--- config.mk ---
export PLATFORM = asap7
export DESIGN_NAME = gpio_ctrl
export DESIGN_NICKNAME = d
export VERILOG_FILES = /design/src/rtl/gpio_ctrl.sv
export SDC_FILE = /design/constraint.sdc
export NUM_CORES = 1
export LEC_CHECK = 0
export ABC_AREA = 1
export BUFFER_PORTS_ARGS = -buffer_cell BUFx2_ASAP7_75t_R
export CELL_PAD_IN_SITES_DETAIL_PLACEMENT = 1
export CELL_PAD_IN_SITES_GLOBAL_PLACEMENT = 2
export CORE_ASPECT_RATIO = 1.5
export CORE_MARGIN = 1.5
export CORE_UTILIZATION = 38
export CORNER = BC
export CTS_BUF_LIST = BUFx8_ASAP7_75t_R
export DETAILED_ROUTE_END_ITERATION = 16
export PLACE_DENSITY_LB_ADDON = 0.1
export SYNTH_ARGS = -nofsm -noshare
export SYNTH_HDL_FRONTEND = slang
export SYNTH_SLANG_ARGS = --single-unit
--- constraint.sdc ---
# times in ps, capacitances in fF
create_clock -name clk -period 505 [get_ports clk]
set_input_delay 25.25 -clock clk [delete_from_list [all_inputs] [get_ports clk]]
set_output_delay 25.25 -clock clk [all_outputs]
set_load 1 [all_outputs]
--- src/rtl/gpio_ctrl.sv ---
// gpio_ctrl: memory-mapped GPIO with output/direction registers, synchronized inputs and edge interrupts
module gpio_ctrl #(
  parameter int GPIO_W = 32
) (
  input  logic              clk,
  input  logic              reset,
  input  logic              cs,
  input  logic              we,
  input  logic [11:0]       addr,
  input  logic [3:0]        be,
  input  logic [31:0]       wdata,
  output logic [31:0]       rdata,
  input  logic [GPIO_W-1:0] gpio_in,
  output logic [GPIO_W-1:0] gpio_out,
  output logic [GPIO_W-1:0] gpio_oe,
  output logic              irq
);
  logic [GPIO_W-1:0] dout_q, dout_d, dir_q, dir_d, ren_q, ren_d, fen_q, fen_d;
  logic [GPIO_W-1:0] stat_q, stat_d, sync1_q, sync1_d, sync2_q, sync2_d, prev_q, prev_d;
  logic [GPIO_W-1:0] m, wd, clr, rise, fall;
  logic [31:0]       bmask;
  logic [9:0]        sel;
  logic              wr;
  assign sel   = addr[11:2];
  assign wr    = cs & we;
  assign bmask = {{8{be[3]}}, {8{be[2]}}, {8{be[1]}}, {8{be[0]}}};
  assign m     = bmask[GPIO_W-1:0];
  assign wd    = wdata[GPIO_W-1:0];
  assign rise  = sync2_q & ~prev_q;
  assign fall  = ~sync2_q & prev_q;
  assign clr   = (wr && sel == 10'd5) ? (wd & m) : '0;
  assign gpio_out = dout_q;
  assign gpio_oe  = dir_q;
  assign irq      = |stat_q;
  // next-state: byte-masked register writes, input pipeline, sticky status where a new edge beats a clear
  always_comb begin
    dout_d  = (wr && sel == 10'd0) ? ((dout_q & ~m) | (wd & m)) : dout_q;
    dir_d   = (wr && sel == 10'd1) ? ((dir_q & ~m) | (wd & m)) : dir_q;
    ren_d   = (wr && sel == 10'd3) ? ((ren_q & ~m) | (wd & m)) : ren_q;
    fen_d   = (wr && sel == 10'd4) ? ((fen_q & ~m) | (wd & m)) : fen_q;
    stat_d  = (stat_q & ~clr) | (rise & ren_q) | (fall & fen_q);
    sync1_d = gpio_in;
    sync2_d = sync1_q;
    prev_d  = sync2_q;
  end
  // all state clears asynchronously on reset
  always_ff @(posedge clk or posedge reset) begin
    if (reset) begin
      dout_q  <= '0;
      dir_q   <= '0;
      ren_q   <= '0;
      fen_q   <= '0;
      stat_q  <= '0;
      sync1_q <= '0;
      sync2_q <= '0;
      prev_q  <= '0;
    end else begin
      dout_q  <= dout_d;
      dir_q   <= dir_d;
      ren_q   <= ren_d;
      fen_q   <= fen_d;
      stat_q  <= stat_d;
      sync1_q <= sync1_d;
      sync2_q <= sync2_d;
      prev_q  <= prev_d;
    end
  end
  // combinational read mux, zero when idle or writing
  always_comb begin
    rdata = '0;
    if (cs && !we)
      case (sel)
        10'd0:   rdata = 32'(dout_q);
        10'd1:   rdata = 32'(dir_q);
        10'd2:   rdata = 32'(sync2_q);
        10'd3:   rdata = 32'(ren_q);
        10'd4:   rdata = 32'(fen_q);
        10'd5:   rdata = 32'(stat_q);
        default: rdata = '0;
      endcase
  end
endmodule

==> qor.yml, run 1 <==
setup_ws_ps: 166
core_um2: 537
synth.most_common_cell: "OAI21x1"
grt_max_degree: 90
combPwrFrac_pct: 12.8
dpl.cell_count: 1943
tns_ps: 0
rsz0062_at_grt: "false"
fp.dieH_um: 31.5
hold_viol: 0
yosys.area.top_type_share_pct: 47.2
synthTopCellsByArea: "DFFASRHQNx1, OAI21x1, NAND3x1"
end_kind: "output pin"
numPortBuffers: 178
fmax_mhz: 2950
vias: 15000
synth-seq-area-share_pct: 47.2
grt_pass1_vias: 14400
die_x_um: 22.0
cap_viol_max_count: 0
die_area_um2: 693
final_antenna_net_count: 0
r2r_slack_ps: 394
status: "complete, no violations"
wl_m2_mm: 2.22
wl_m3_mm: 3.12
synth_common_cells: "OAI21x1, INVx1, DFFASRHQNx1"
synth_comb_area_leader: "compound AO/OA/AOI/OAI gates"
multi_input_area_um2: 89.9
initial_utilization_pct: 38.3
finalCritPeriodShare_pct: 67.2
final_cell_area_um2: 256
seqCellArea_um2: 97.0
fillers: 3627
crit_chain: "BUFx2 > NOR2x1 > NAND2x1 > NOR2x2 > BUFx3 > BUFx3 > NAND3x1 > NAND2x1 > NOR2x1 > AOI21x1 > BUFx2"
io_pins: 181
ys_types: 23
drive_gt1_share_pct: 27.3
total_power_mw: 1.35
min_path_type: "input pin to register"
yosys.area.top_type: "DFFASRHQNx1"
cp-start-kind: "input pin"
final_nets: 2095
power.leakage_nw: 124
slew_viol_final: 0
grt-ovfl-total: 0
max_slew_margin_pct: 39.8
seqPwrFrac_pct: 40.5
grt_first_pass_wirelength_mm: 8.63
syn_avg_cell_area_um2: 0.151
worstPathRequired_ps: 480
cp_slowest_stage_delay_ps: 71
worst_pin_slew_ps: 193
synth_seq_cells: 256
crit_buf_inv: 4
postCtsSetupRepairBufs: 0
grt_usage_pct: 10.1
wl_per_cell_um: 2.59
netlist_area_um2: 206
cts.sinks: 256
place.gp.congestion: 0.550
ys_warn_count: 1
swShare_pct: 30.3
drtPass1Iterations: 4
clock_path_buffers: 3
cp_data_arrival_time_ps: 314
diodes: 0
synth_flop_cell: "DFFASRHQNx1"
yosys.area_share.simple_pct: 19.8
cts_max_level: 1
finalCriticalPeriod_ps: 339
dp_hpwl_mm: 3.74
power.net_switching_mw: 0.408
synth-async-reset-ratio_pct: 100
yosys.area_share.adder_pct: 0
final_cells: 2242
viasPerCell: 6.68
power.share.clock_pct: 46.7
cts_hold_buffers: 245
synth_compound_area_share_pct: 23.8
drcViolationCount: 0
clkLatencyLatePin_ps: 66
cp_top_family: "buffers and inverters"
wl_mm: 5.81
placed_area_um2: 231
power_density_nw_per_um2: 5250
skew_ps: 3.89
vdd_drop_max_mv: 2.37
clkSlewWorstSetupHoldPaths_ps: 11
cts_tree: "built"
crit_path_top_delay_cell: "BUFx3"
setup_violations: 0
syn_inst: 1362
row_count: 105
route.m4.wl_um: 343
drt_iter0_drc: 243
numCtsBuffers: 31
cp_max_fo: 38
worstSetupPathType: "input pin to output pin"
area_growth_pct: 24.5
synth_xor_area_share_pct: 0
root_buffer: "BUFx8"
pre_cts_ws_ps: 139
p_int_mw: 0.938
ctsResizeCount: 0
-- final cells by class --
| cell class | count | area share, % |
|---|---|---|
| tie cells | 256 | 4.37 |
| well taps | 210 | 2.39 |
| clock inverters | 16 | 0.296 |
| multi-input cells | 758 | 35.1 |
| clock buffers | 38 | 2.60 |
| inverters | 268 | 4.66 |
| flip-flops and latches | 256 | 37.9 |
| repair buffers | 440 | 12.7 |
-- cells in the final DEF, fill, tap and decap left out --
master,synthesis,layout
BUFx2,35,423
OAI21x1,288,288
INVx1,257,268
DFFASRHQNx1,256,256
TIEHIx1,1,256
NAND3x1,128,128
NAND2x1,127,127
AOI21x1,64,64
BUFx8,0,38
NOR2x1,38,37
AOI22x1,32,32
OA21x2,32,32
NAND2x2,17,17
INVx2,11,15
BUFx3,29,13
OR3x1,12,12
AND4x1,10,10
AND2x2,5,5
NOR2x2,3,4
BUFx6f,5,4
INVx5,0,1
AND2x4,1,1
NAND3x2,1,1
-- flip-flops by register name, indices dropped and copies added, names as in the netlist --
| name | count |
|---|---|
| prev_d | 32 |
| ren_q | 32 |
| sync1_q | 32 |
| stat_q | 32 |
| gpio_oe | 32 |
| prev_q | 32 |
| fen_q | 32 |
| gpio_out | 32 |
-- through the flow --
stage | hold WS [ps] | util (%)
after floorplan | 15.3 | -
after global placement | 26.3 | 43.0
after detailed placement | 26.4 | 43.0
after CTS | 0.213 | 47.7
after global routing | 0.235 | 47.7
final | 5.19 | 47.7
-- worst paths after layout --
| check | startpoint | endpoint | cells past startpoint |
|---|---|---|---|
| setup / recovery | addr[6] | rdata[19] | 11 |
| hold / removal | gpio_in[9] | sync1_q[9] | 5 |
| setup reg to reg | stat_q[2] | stat_q[2] | 3 |
| hold reg to reg | sync1_q[23] | prev_d[23] | 1 |
| max in group asynchronous | reset | stat_q[27] | 6 |
| min in group asynchronous | reset | ren_q[9] | 5 |
-- logic make-up after synthesis --
family,count (synthesis)
AOI/OAI and AO/OA,416
buffers and inverters,347
DFF,256
other,1
and+or+nand+nor,342
-- power groups by stage --
stage               Clock (mW)  Combinational, mW  Sequential, mW
detailed placement           0              0.131           0.556
global placement             0              0.131           0.556
finish                   0.628              0.173           0.544
CTS                      0.639              0.172           0.545
global route             0.665              0.182           0.545
floorplan                    0             0.0989           0.558
-- worst reg2reg max path: stages, from the launching register on --
cell and delay [ps]:
DFFASRHQNx1 54, INVx1 21, OAI21x1 13, OAI21x1 10
-- layer usage --
metal	part of all wire, %	vias to the layer above	track usage, %
M1	-	5407	-
M2	38	8840	22.1
M3	54	608	22.8
M4	5.9	114	1.93
M5	2.3	0	1.69
M6	0	0	0
M7	0	-	0
Power figures use the tool's default switching activity.
==> inputs of run 2 (changes only) <==
--- a/config.mk
+++ b/config.mk
@@ -11,7 +11,7 @@
 export CELL_PAD_IN_SITES_GLOBAL_PLACEMENT = 2
 export CORE_ASPECT_RATIO = 1.5
 export CORE_MARGIN = 1.5
-export CORE_UTILIZATION = 38
+export CORE_UTILIZATION = 42
 export CORNER = BC
 export CTS_BUF_LIST = BUFx8_ASAP7_75t_R
 export DETAILED_ROUTE_END_ITERATION = 16
==> constraint.sdc (replaced) <==
# times in ps, capacitances in fF
create_clock -name clk -period 340 [get_ports clk]
set_input_delay 17 -clock clk [delete_from_list [all_inputs] [get_ports clk]]
set_output_delay 17 -clock clk [all_outputs]
set_load 1 [all_outputs]
==> qor.yml, run 2 (same netlist as run 1, synthesis figures left out) <==
numPortBuffers: 178
place.gp.congestion: 0.578
mostFrequentLayoutCells: "BUFx2, OAI21x1, INVx1"
power.net_switching_mw: 0.599
finalCriticalPeriod_ps: 271
tns_ps: 0
drt_iter0_drc: 209
vias: 15500
cp_max_fo: 41
wl_m2_mm: 2.10
grt_pass1_vias: 15000
fp.dieH_um: 30.1
row_count: 99
slew_viol_final: 0
postCtsSetupRepairBufs: 0
clock_path_buffers: 3
core_um2: 482
total_power_mw: 1.96
viasPerCell: 6.69
io_pins: 181
die_area_um2: 634
clkSlewWorstSetupHoldPaths_ps: 13
wl_per_cell_um: 2.53
mostFrequentLayoutCell: "BUFx2"
setup_ws_ps: 68.8
numCtsBuffers: 29
initial_utilization_pct: 42.7
area_growth_pct: 27.5
wl_mm: 5.85
vdd_drop_max_mv: 3.41
seqCellArea_um2: 97.0
worstPathRequired_ps: 323
diodes: 0
final_nets: 2180
hold_viol: 0
drive_gt1_share_pct: 30.0
wl_m3_mm: 3.16
power_density_nw_per_um2: 7490
final_cell_area_um2: 262
fmax_mhz: 3690
route.m4.wl_um: 415
root_buffer: "BUFx8"
drtPass1Iterations: 4
cap_viol_max_count: 0
power.share.clock_pct: 44.9
combPwrFrac_pct: 13.9
grt-ovfl-total: 0
clkLatencyLatePin_ps: 65
cp-start-kind: "input pin"
skew_ps: 3.58
worstSetupPathType: "input pin to output pin"
end_kind: "output pin"
multi_input_area_um2: 89.9
swShare_pct: 30.5
final_antenna_net_count: 0
placed_area_um2: 232
setup_violations: 0
status: "complete, no violations"
p_int_mw: 1.36
worst_pin_slew_ps: 219
finalCritPeriodShare_pct: 79.8
min_path_type: "input pin to register"
drcViolationCount: 0
max_slew_margin_pct: 31.4
dp_hpwl_mm: 3.76
pre_cts_ws_ps: 68.9
grt_first_pass_wirelength_mm: 8.72
grt_max_degree: 89
cp_data_arrival_time_ps: 254
die_x_um: 21.1
fillers: 3462
grt_usage_pct: 11.2
cts.sinks: 256
power.leakage_nw: 129
cts_max_level: 1
cts_tree: "built"
rsz0062_at_grt: "false"
seqPwrFrac_pct: 41.2
## run 2: cell types whose count changed in the layout (fill, tap and decap cells not counted)
cell    previous run  this run
BUFx2            423       496
BUFx3             13        20
BUFx6f             4        11
BUFx8             38        35
INVx1            268       271
INVx2             15        12
## run 2: through the flow
step                utilization, %  instances  hold WS (ps)
floorplan                        -       1617          7.03
global placement              48.2       1945          18.1
detailed placement            48.2       1945          18.2
CTS                           54.4       2314         0.256
global route                  54.4       2314         0.924
finish                        54.4       2314          4.52
## run 2: area by class of cell
cell class,count,share of cell area [%]
tie,256,4.27
sequential,256,37.0
clock inverter,16,0.272
inverter,268,4.55
timing repair buffer,527,15.1
clock buffer,35,2.34
multi-input combinational,758,34.3
tap,198,2.20
## run 2: critical path, stage by stage
cell     delay, ps
BUFx2           11
NOR2x1           8
NAND2x1         23
NOR2x2          25
BUFx3           62
NAND3x1         31
NAND2x1         10
NOR2x1          13
AOI21x1          8
BUFx2           18
## run 2: final timing paths
kind                       slack, ps     endpoint        from  cells after the start
setup / recovery                  69     rdata[4]     addr[8]                     10
hold / removal                     5    ren_q[19]   wdata[19]                      5
setup reg to reg                 228    stat_q[1]   stat_q[1]                      4
hold reg to reg                   29    prev_d[5]  sync1_q[5]                      1
max in group asynchronous        213  sync1_q[26]       reset                      6
min in group asynchronous          6   prev_d[11]       reset                      5
## run 2: what timing repair did
action                    4_1_cts  5_1_grt
resized for setup               0        0
hold endpoints to repair      282        0
hold buffers                  318        0
## run 2: power by group through the flow
stage	sequential (mW)	combinational (mW)	clock (mW)
2_1_floorplan	0.828	0.147	0
3_3_place_gp	0.825	0.198	0
3_5_place_dp	0.826	0.198	0
4_1_cts	0.808	0.269	0.894
5_1_grt	0.809	0.286	0.926
6_report	0.808	0.273	0.882
## run 2: per-layer routing
metal / vias to the layer above / track usage (%) / part of all wire [%]
M7: - / 0 / 0
M5: 0 / 2.31 / 2.9
M2: 9075 / 23.8 / 36
M6: 0 / 0 / 0
M4: 126 / 2.29 / 7.1
M1: 5576 / - / -
M3: 714 / 25.5 / 54
==> inputs of run 3 (changes only) <==
--- a/config.mk
+++ b/config.mk
@@ -11,7 +11,7 @@
 export CELL_PAD_IN_SITES_GLOBAL_PLACEMENT = 2
 export CORE_ASPECT_RATIO = 1.5
 export CORE_MARGIN = 1.5
-export CORE_UTILIZATION = 42
+export CORE_UTILIZATION = 38
 export CORNER = BC
 export CTS_BUF_LIST = BUFx8_ASAP7_75t_R
 export DETAILED_ROUTE_END_ITERATION = 16
==> constraint.sdc (replaced) <==
# times in ps, capacitances in fF
create_clock -name clk -period 220 [get_ports clk]
set_input_delay 11 -clock clk [delete_from_list [all_inputs] [get_ports clk]]
set_output_delay 11 -clock clk [all_outputs]
set_load 1 [all_outputs]
==> qor.yml, run 3 (same netlist as run 1, synthesis figures left out) <==
grt_usage_pct: 10.6
final_antenna_net_count: 0
clock_path_buffers: 3
clkLatencyLatePin_ps: 65
fp.dieH_um: 31.5
initial_utilization_pct: 38.3
die_area_um2: 693
power_density_nw_per_um2: 11700
clkSlewWorstSetupHoldPaths_ps: 13
cts.sinks: 256
place.gp.congestion: 0.561
fmax_mhz: 4670
placed_area_um2: 237
vias: 15700
drtPass1Iterations: 5
cts_max_level: 1
die_x_um: 22.0
min_path_type: "input pin to register"
max_slew_margin_pct: 30.6
numCtsBuffers: 29
grt_first_pass_wirelength_mm: 9.05
seqPwrFrac_pct: 39.3
diodes: 0
cap_viol_max_count: 0
finalCriticalPeriod_ps: 214
area_growth_pct: 31.8
viasPerCell: 6.53
drcViolationCount: 0
final_nets: 2258
numPortBuffers: 178
cp_data_arrival_time_ps: 203
finalCritPeriodShare_pct: 97.4
p_int_mw: 2.23
mostFrequentLayoutCell: "BUFx2"
tns_ps: 0
rsz0062_at_grt: "false"
grt_pass1_vias: 15200
drive_gt1_share_pct: 33.0
drt_iter0_drc: 235
wl_mm: 6.11
r2r_slack_ps: 93
status: "complete, no violations"
dp_hpwl_mm: 4.08
final_cell_area_um2: 271
power.leakage_nw: 139
vdd_drop_max_mv: 5.24
wl_per_cell_um: 2.54
hold_viol: 0
final_cells: 2403
setup_ws_ps: 5.80
grt_max_degree: 47
io_pins: 181
dpl.cell_count: 1991
end_kind: "output pin"
combPwrFrac_pct: 14.1
cp-start-kind: "input pin"
worstPathRequired_ps: 209
swShare_pct: 30.0
mostFrequentLayoutCells: "BUFx2, OAI21x1, INVx1"
cp_max_fo: 16
root_buffer: "BUFx8"
skew_ps: 4.55
setup_violations: 0
postCtsSetupRepairBufs: 0
row_count: 105
core_um2: 537
grt-ovfl-total: 0
power.share.clock_pct: 46.6
worst_pin_slew_ps: 222
cts_tree: "built"
power.net_switching_mw: 0.955
pre_cts_ws_ps: 10.9
slew_viol_final: 0
worstSetupPathType: "input pin to output pin"
run 3: cell types whose count changed in the layout (fill, tap and decap cells not counted), sizes merged:
cell / before / now
INV: 284 / 278
BUF: 562 / 645
run 3: final timing paths:
check | start | to | cells after the start
min | wdata[18] | gpio_oe[18] | 6
max | addr[8] | rdata[21] | 12
min reg2reg | sync1_q[4] | prev_d[4] | 1
min in group asynchronous | reset | prev_q[11] | 6
max in group asynchronous | reset | fen_q[25] | 6
max reg2reg | stat_q[2] | stat_q[2] | 5
run 3: power by group through the flow:
stage                     Combinational (mW)  Clock, mW  Sequential (mW)
after detailed placement               0.320          0             1.28
final                                  0.450       1.48             1.25
after CTS                              0.446       1.50             1.25
after global placement                 0.319          0             1.27
after global routing                   0.474       1.55             1.25
after floorplan                        0.227          0             1.28
run 3: metrics by stage:
stage | power (mW) | utilization [%] | hold WS, ps
3_5_place_dp | 1.60 | 44.1 | 12.1
5_1_grt | 3.28 | 50.5 | 1.71
6_report | 3.18 | 50.5 | 4.55
4_1_cts | 3.19 | 50.5 | 0.202
3_3_place_gp | 1.59 | 44.1 | 12.1
2_1_floorplan | 1.50 | - | 1.03
run 3: cell type report:
type	count	area, µm²
clock buffer	40	7.00
timing repair buffer	605	47.4
fill	3791	266
tie	256	11.2
multi-input combinational	758	89.9
inverter	268	12.0
sequential	256	97.0
clock inverter	10	0.525
tap	210	6.12
run 3: layer usage:
metal	up-vias	global-route usage, %	routed length (µm)
M2	9135	22.2	2170
M3	707	24.1	3310
M4	129	2.59	458
M7	-	0	0
M1	5731	-	-
M6	0	0	0
M5	0	2.10	170
run 3: critical path: stages:
cell and delay (ps):
BUFx2 12, NOR2x1 9, NAND2x1 20, BUFx3 20, NOR2x2 12, BUFx6f 20
BUFx6f 22, NAND3x1 17, NAND2x1 9, NOR2x1 10, AOI21x1 8, BUFx2 17
run 3: repair_timing:
| action | in CTS | in global routing |
|---|---|---|
| hold endpoints to repair | 359 | 0 |
| pin swaps | 0 | 0 |
| setup endpoints to repair | 1 | 1 |
| hold buffers | 362 | 0 |
| gates resized for setup | 1 | 1 |
| cloned | 0 | 0 |
